==> config.mk <==
export PLATFORM = asap7
export DESIGN_NAME = multicycle_sequencer
export DESIGN_NICKNAME = d
export VERILOG_FILES = /design/src/rtl/multicycle_sequencer.sv
export SDC_FILE = /design/constraint.sdc
export NUM_CORES = 1
export LEC_CHECK = 0
export ABC_CLOCK_PERIOD_IN_PS = 304
export BUFFER_PORTS_ARGS = -buffer_cell BUFx2_ASAP7_75t_R
export CORE_MARGIN = 1
export CORE_UTILIZATION = 51
export CORNER = TC
export DETAILED_ROUTE_END_ITERATION = 10
export PLACE_DENSITY_LB_ADDON = 0.08
export SYNTH_ARGS = -nofsm -noshare
export SYNTH_HDL_FRONTEND = slang
export SYNTH_SLANG_ARGS = --single-unit
==> constraint.sdc <==
# times in ps, capacitances in fF
create_clock -name clk_i -period 304 [get_ports clk_i]
set_input_delay 45.6 -clock clk_i [delete_from_list [all_inputs] [get_ports clk_i]]
set_output_delay 45.6 -clock clk_i [all_outputs]
set_load 0.5 [all_outputs]
==> src/rtl/multicycle_sequencer.sv <==
`timescale 1ns/1ps
`default_nettype none
// ============================================================================
//  Module   : multicycle_sequencer
//  Purpose  : Control FSM that steps an RV32I datapath through
//             FETCH -> DECODE -> EXECUTE -> [MEMORY] -> WRITEBACK and drives
//             its load/write/request strobes. Select signals stay with the
//             datapath's own decode logic; this block only gates enables.
//  Revision : 1.0  initial release
// ----------------------------------------------------------------------------
//  Parameters
//    TIMEOUT    cycles to wait for a memory ready before trapping (0 = never)
//    CNT_WIDTH  width of the retired-instruction counter
//  Ports
//    clk_i          system clock, rising edge
//    rst_ni         asynchronous active-low reset
//    start_i        run enable, sampled only in IDLE and WRITEBACK
//    opcode_i       instruction[6:2] from the instruction register
//    funct3_i       instruction[14:12]
//    imem_ready_i   instruction word valid this cycle
//    dmem_ready_i   data access completes this cycle
//    imem_req_o     instruction fetch request
//    ir_en_o        instruction register load strobe (Mealy on imem_ready_i)
//    pc_en_o        PC load strobe
//    reg_WE_L_o     register file write enable, active-low
//    dmem_req_o     data memory request
//    dmem_we_o      data memory write, qualified by dmem_req_o
//    halted_o       sticky, ECALL/EBREAK reached
//    trap_o         sticky, fault taken
//    trap_cause_o   01 illegal opcode, 10 imem timeout, 11 dmem timeout
//    state_o        current state, for debug
//    retired_o      completed-instruction count, wraps
// ============================================================================
module multicycle_sequencer #(
    parameter int unsigned TIMEOUT   = 255,
    parameter int unsigned CNT_WIDTH = 32
) (
    input  logic                 clk_i,
    input  logic                 rst_ni,
    input  logic                 start_i,
    input  logic [4:0]           opcode_i,
    input  logic [2:0]           funct3_i,
    input  logic                 imem_ready_i,
    input  logic                 dmem_ready_i,
    output logic                 imem_req_o,
    output logic                 ir_en_o,
    output logic                 pc_en_o,
    output logic                 reg_WE_L_o,
    output logic                 dmem_req_o,
    output logic                 dmem_we_o,
    output logic                 halted_o,
    output logic                 trap_o,
    output logic [1:0]           trap_cause_o,
    output logic [2:0]           state_o,
    output logic [CNT_WIDTH-1:0] retired_o
);

    // Wait counter only needs to reach TIMEOUT; keep at least one bit when
    // the timeout is disabled.
    localparam int unsigned     WAIT_W      = (TIMEOUT == 0) ? 1 : $clog2(TIMEOUT + 1);
    localparam logic [WAIT_W-1:0] TIMEOUT_CNT = WAIT_W'(TIMEOUT);
    localparam bit              TIMEOUT_EN  = (TIMEOUT != 0);

    localparam logic [1:0] CAUSE_ILLEGAL = 2'b01;
    localparam logic [1:0] CAUSE_IMEM    = 2'b10;
    localparam logic [1:0] CAUSE_DMEM    = 2'b11;

    typedef enum logic [2:0] {
        S_IDLE      = 3'd0,
        S_FETCH     = 3'd1,
        S_DECODE    = 3'd2,
        S_EXECUTE   = 3'd3,
        S_MEMORY    = 3'd4,
        S_WRITEBACK = 3'd5,
        S_HALT      = 3'd6,
        S_TRAP      = 3'd7
    } state_e;

    // Opcode class captured in DECODE so later states do not depend on the
    // instruction register staying stable.
    typedef enum logic [1:0] {
        CLS_REG   = 2'd0,   // ALU / jumps / upper-immediate: write rd
        CLS_NOREG = 2'd1,   // BRANCH, MISC-MEM: no rd write
        CLS_LOAD  = 2'd2,
        CLS_STORE = 2'd3
    } cls_e;

    state_e              state_q,   state_d;
    cls_e                cls_q,     cls_d;
    logic [1:0]          cause_q,   cause_d;
    logic [WAIT_W-1:0]   wait_q,    wait_d;
    logic [CNT_WIDTH-1:0] retired_q, retired_d;

    cls_e dec_cls;
    logic dec_legal;
    logic dec_halt;

    // ------------------------------------------------------------------
    // Opcode decode
    // ------------------------------------------------------------------
    always_comb begin
        dec_cls   = CLS_REG;
        dec_legal = 1'b1;
        dec_halt  = 1'b0;
        unique case (opcode_i)
            5'b00000: dec_cls = CLS_LOAD;    // LOAD
            5'b00011: dec_cls = CLS_NOREG;   // MISC-MEM (FENCE as nop)
            5'b00100: dec_cls = CLS_REG;     // OP-IMM
            5'b00101: dec_cls = CLS_REG;     // AUIPC
            5'b01000: dec_cls = CLS_STORE;   // STORE
            5'b01100: dec_cls = CLS_REG;     // OP
            5'b01101: dec_cls = CLS_REG;     // LUI
            5'b11000: dec_cls = CLS_NOREG;   // BRANCH
            5'b11001: dec_cls = CLS_REG;     // JALR
            5'b11011: dec_cls = CLS_REG;     // JAL
            5'b11100: begin                  // SYSTEM: only ECALL/EBREAK
                dec_halt  = (funct3_i == 3'b000);
                dec_legal = (funct3_i == 3'b000);
            end
            default:  dec_legal = 1'b0;
        endcase
    end

    // ------------------------------------------------------------------
    // State register
    // ------------------------------------------------------------------
    always_ff @(posedge clk_i or negedge rst_ni) begin
        if (!rst_ni) begin
            state_q   <= S_IDLE;
            cls_q     <= CLS_REG;
            cause_q   <= 2'b00;
            wait_q    <= '0;
            retired_q <= '0;
        end else begin
            state_q   <= state_d;
            cls_q     <= cls_d;
            cause_q   <= cause_d;
            wait_q    <= wait_d;
            retired_q <= retired_d;
        end
    end

    // ------------------------------------------------------------------
    // Next state and strobes
    // ------------------------------------------------------------------
    always_comb begin
        state_d    = state_q;
        cls_d      = cls_q;
        cause_d    = cause_q;
        wait_d     = '0;            // cleared on every transition
        retired_d  = retired_q;
        imem_req_o = 1'b0;
        ir_en_o    = 1'b0;
        pc_en_o    = 1'b0;
        reg_WE_L_o = 1'b1;
        dmem_req_o = 1'b0;
        dmem_we_o  = 1'b0;

        unique case (state_q)
            S_IDLE: begin
                if (start_i) state_d = S_FETCH;
            end
            S_FETCH: begin
                imem_req_o = 1'b1;
                ir_en_o    = imem_ready_i;
                if (imem_ready_i) begin
                    state_d = S_DECODE;
                end else if (TIMEOUT_EN && (wait_q == TIMEOUT_CNT)) begin
                    state_d = S_TRAP;
                    cause_d = CAUSE_IMEM;
                end else begin
                    wait_d = wait_q + 1'b1;
                end
            end
            S_DECODE: begin
                cls_d = dec_cls;
                if (!dec_legal) begin
                    state_d = S_TRAP;
                    cause_d = CAUSE_ILLEGAL;
                end else if (dec_halt) begin
                    state_d = S_HALT;
                end else begin
                    state_d = S_EXECUTE;
                end
            end
            S_EXECUTE: begin
                if ((cls_q == CLS_LOAD) || (cls_q == CLS_STORE)) state_d = S_MEMORY;
                else                                               state_d = S_WRITEBACK;
            end
            S_MEMORY: begin
                dmem_req_o = 1'b1;
                dmem_we_o  = (cls_q == CLS_STORE);
                if (dmem_ready_i) begin
                    state_d = S_WRITEBACK;
                end else if (TIMEOUT_EN && (wait_q == TIMEOUT_CNT)) begin
                    state_d = S_TRAP;
                    cause_d = CAUSE_DMEM;
                end else begin
                    wait_d = wait_q + 1'b1;
                end
            end
            S_WRITEBACK: begin
                pc_en_o    = 1'b1;
                reg_WE_L_o = (cls_q == CLS_STORE) || (cls_q == CLS_NOREG);
                retired_d  = retired_q + 1'b1;
                state_d    = start_i ? S_FETCH : S_IDLE;
            end
            S_HALT: state_d = S_HALT;   // leave only through reset
            S_TRAP: state_d = S_TRAP;
            default: state_d = S_IDLE;
        endcase
    end

    assign halted_o     = (state_q == S_HALT);
    assign trap_o       = (state_q == S_TRAP);
    assign trap_cause_o = cause_q;
    assign state_o      = state_q;
    assign retired_o    = retired_q;

endmodule
`default_nettype wire

==> reports/results.md <==
| Step | Item | This run |
|:---|:---|:---|
| logic synthesis | Synth warnings | 1 |
| worst setup path | Critical path data required time | 342 ps |
| grt | Grt peak-use layer | M2 |
| pwr | Total power per unit cell area | 11000 mW/mm² |
| logic synthesis | Combinational family with the most area after synthesis | simple AND/OR/NAND/NOR gates |
| timing | Setup repair after global routing missed its margin | false |
| placement | Final estimated routing congestion in global placement | 0.549 |
| floorplan | Die extent in x | 10.7 µm |
| worst setup path | Peak fanout along the critical path | 4 |
| clock tree | Clock transition at path regs | 45 ps |
| grt | M2 demand-to-capacity share in global routing | 18.0% |
| final layout | Multi-input gate area in the final layout | 17.9 µm² |
| detailed routing | DRC Markers | 0 |
| worst setup path | Crit start category | register |
| pwr | VDD IR max | 0.00460 V |
| final layout | Ratio of cells with drive above 1 in the final layout | 36.4% |
| logic synthesis | Predominant post-synthesis flop cell | DFFASRHQNx1_ASAP7_75t_R |
| clock tree | CTS tree | built |
| timing | Slew margin rel. | 33.4% |
| clock tree | Total clock buffers created by CTS | 5 |
| clock tree | H-tree depth | 2 |
| timing | Final critical-path required period | 296 ps |
| timing | Worst Clk Skew | 6.32 ps |
| final layout | Most common cell after layout, fill and taps aside | BUFx2_ASAP7_75t_R |
| worst setup path | Reg-to-Reg End | retired_o[31] |
| clock tree | TritonCTS sink count | 47 |
| grt | Vias in the first global route | 2747 |
| clock tree | Clock root buffer | BUFx2_ASAP7_75t_R |
| hold path | Path class of the lowest-slack min-delay path | in -> reg |
| worst setup path | Category of the critical setup timing path | reg -> reg |
| timing | Final count of hold timing violations | 0 |
| final layout | Ant diodes | 0 |
| detailed routing | Routed wire length | 716 µm |
| timing | Final Setup Violations | 0 |
| logic synthesis | Number of instances in the synthesized netlist | 267 |
| final layout | Synth-to-layout area growth | 28.7% |
| final layout | Area of all sequential standard cells | 17.8 µm² |
| detailed routing | Wirelength per Cell | 1.55 µm |
| logic synthesis | Xor/xnor cell area share of the yosys netlist | 11.8% |
| clock tree | Buffers from clock root to sink, at most | 2 |
| logic synthesis | Synthesized-area fraction occupied by ao, oa, aoi and oai cells | 9.05% |
| grt | Global-route track usage on M4 | 2.92% |
| clock tree | Hold-fix buffer count after cts | 0 |
| floorplan | Top-Level Pins | 58 |
| detailed routing | Number of antenna-violating nets in the routed design | 0 |
| logic synthesis | Syn avg cell area | 0.144 µm² |
| final layout | Filler Cells Inserted | 422 |
| grt | M3 track utilization from global routing | 15.4% |
| worst setup path | Startpoint of the lowest-slack register-to-register path | retired_o[13] |
| worst setup path | Worst Setup End Kind | register |
| placement | Post-DP HPWL | 552 µm |
| floorplan | Area of the placeable core | 72.3 µm² |
| timing | Fraction of the cycle the final worst path needs | 97.3% |
| detailed routing | Number of detailed-route iterations in the first pass | 4 |
| worst setup path | Register-to-register setup slack | 8 ps |
| clock tree | Clock latency of the later-clocked register in the worst-skew pair | 57 ps |
| timing | Final hold slack | 9.50 ps |
| timing | Max Clk Rate | 3.38 GHz |
| logic synthesis | Flip-flop and latch count after synthesis | 47 |
| run | Number of violations of the max-capacitance limit | 0 |
| grt | Final global-route overflow total | 0 |
| floorplan | Standard-cell row count | 31 |
| floorplan | Floorplan die height | 10.7 µm |
| grt | Aggregate global-route resource usage | 7.91% |
| final layout | Commonest cells after routing, fill and taps aside | BUFx2_ASAP7_75t_R, DFFASRHQNx1_ASAP7_75t_R, TIEHIx1_ASAP7_75t_R |
| logic synthesis | Simple-gate area share of the yosys netlist | 25.3% |
| logic synthesis | Share of synthesized cell area in full adder, half adder and majority cells | 0% |
| grt | Maximum number of pins on one net before global-route repair | 48 |
| final layout | Post-layout net count | 413 |
| worst setup path | Worst setup path start | retired_o[13] |
| floorplan | Initial Util | 53.2% |
| detailed routing | Iteration-0 DRC count of the detailed router | 113 |
| grt | Global-route wire length before repair | 1200 µm |
| timing | Final max-slew violation count | 0 |
| logic synthesis | Distinct cells, synth | 31 |
| pwr | Leakage | 39.4 nW |
| worst setup path | Crit path DAT | 334 ps |
| detailed routing | Vias per std cell | 6.27 |
| status | Status | completed |
| timing | Worst-Margin Slew | 213 ps |
| timing | Setup Total Neg Slack | 0 ps |
| placement | Quantity of I/O buffers inserted on ports | 57 |
| worst setup path | Worst Setup EP | retired_o[31] |
| logic synthesis | Sequential fraction of the synthesis area | 46.3% |
| worst setup path | Number of cells on the worst reg-to-reg path | 5 |
| detailed routing | Number of vias after detailed routing | 2905 |
| logic synthesis | Netlist area before placement | 38.5 µm² |
| logic synthesis | Share of async-settable or async-resettable flops after synthesis | 100% |
| floorplan | Die Area | 114 µm² |
[routing by layer]
layer | wire [µm] | up-vias
M2 | 263 | 1582
M5 | 33 | 0
M1 | - | 1111
M6 | 0 | 0
M4 | 69 | 40
M7 | 0 | -
M3 | 349 | 172
[report_power, final]
part	internal, mW	switching (mW)
clock network	0.0355	0.0594
registers	0.158	0.0210
logic	0.138	0.131
[flip-flops by register name, summed over array words and instances, names as in the netlist]
name	cells
trap_cause_o	2
state_o	3
wait_q	8
cls_q	2
retired_o	32
[critical path, stage by stage, from the launching register on]
cell	delay, ps
DFFASRHQNx1_ASAP7_75t_R	70
OR4x1_ASAP7_75t_R	46
OR4x1_ASAP7_75t_R	42
OR5x1_ASAP7_75t_R	63
OR3x1_ASAP7_75t_R	41
XNOR2x1_ASAP7_75t_R	14
[worst min path at each step]
stage                           start  endpoint  depth (start not counted)
after detailed placement     cls_q[1]  cls_q[1]                          1
final                     opcode_i[4]  cls_q[1]                          3
after global routing      opcode_i[4]  cls_q[1]                          3
after CTS                 opcode_i[4]  cls_q[1]                          3
after global placement       cls_q[1]  cls_q[1]                          1
after floorplan                rst_ni  cls_q[0]                          0
[metrics by stage]
step           std cells  instance area (µm²)  utilization (%)  power, mW  setup slack, ps
6_report             463                 49.5             68.5      0.543             8.19
5_1_grt              463                 49.5             68.5      0.563           0.0636
4_1_cts              455                 48.7             67.3      0.526            0.861
3_5_place_dp         445                 47.7             65.9      0.426             4.27
3_3_place_gp         445                 47.7             65.9      0.424             8.84
2_1_floorplan        313                 40.5                -      0.355           -0.868
[repair_timing]
item | 4_1_cts | 5_1_grt
endpoints found under the setup margin | 6 | 9
resized for setup | 3 | 3
setup buffers | 2 | 8
cloned | 0 | 0
pin swaps | 1 | 6
[cell families (layout without fill, tap and decap cells)]
family                    after synthesis  count (layout)
other                                   1              47
buffers and inverters                  57             145
AOI/OAI and AO/OA                      30              30
DFF                                    47              47
and+or+nand+nor                       104             104
xor gates and xnor gates               28              28
[synthesized netlist by cell type, types with 2 or more instances]
cell	n	area share, %
DFFASRHQNx1_ASAP7_75t_R	47	46
NAND2x1_ASAP7_75t_R	10	2.3
XOR2x2_ASAP7_75t_R	2	0.83
INVx1_ASAP7_75t_R	46	5.2
OR5x1_ASAP7_75t_R	9	2.7
OR4x1_ASAP7_75t_R	16	4.2
AO221x1_ASAP7_75t_R	2	0.76
AND4x1_ASAP7_75t_R	3	0.80
OA211x2_ASAP7_75t_R	2	0.61
XNOR2x2_ASAP7_75t_R	22	9.2
AND3x1_ASAP7_75t_R	15	3.4
BUFx2_ASAP7_75t_R	9	1.7
AOI21x1_ASAP7_75t_R	4	1.2
XNOR2x1_ASAP7_75t_R	4	1.8
AND2x2_ASAP7_75t_R	6	1.4
OR3x1_ASAP7_75t_R	26	5.9
NOR2x1_ASAP7_75t_R	10	2.3
AO21x1_ASAP7_75t_R	6	1.4
OAI21x1_ASAP7_75t_R	8	2.4
OR2x2_ASAP7_75t_R	6	1.4
OA21x2_ASAP7_75t_R	4	1.1
[layout make-up]
cell class / instances / share of cell area [%]
flip-flops and latches: 47 / 36.0
well taps: 62 / 3.65
repair buffers: 90 / 14.4
clock buffers: 7 / 1.29
clock inverters: 1 / 0.177
inverters: 47 / 4.21
multi-input cells: 162 / 36.1
tie cells: 47 / 4.15
(Power assumes the default switching activity.)
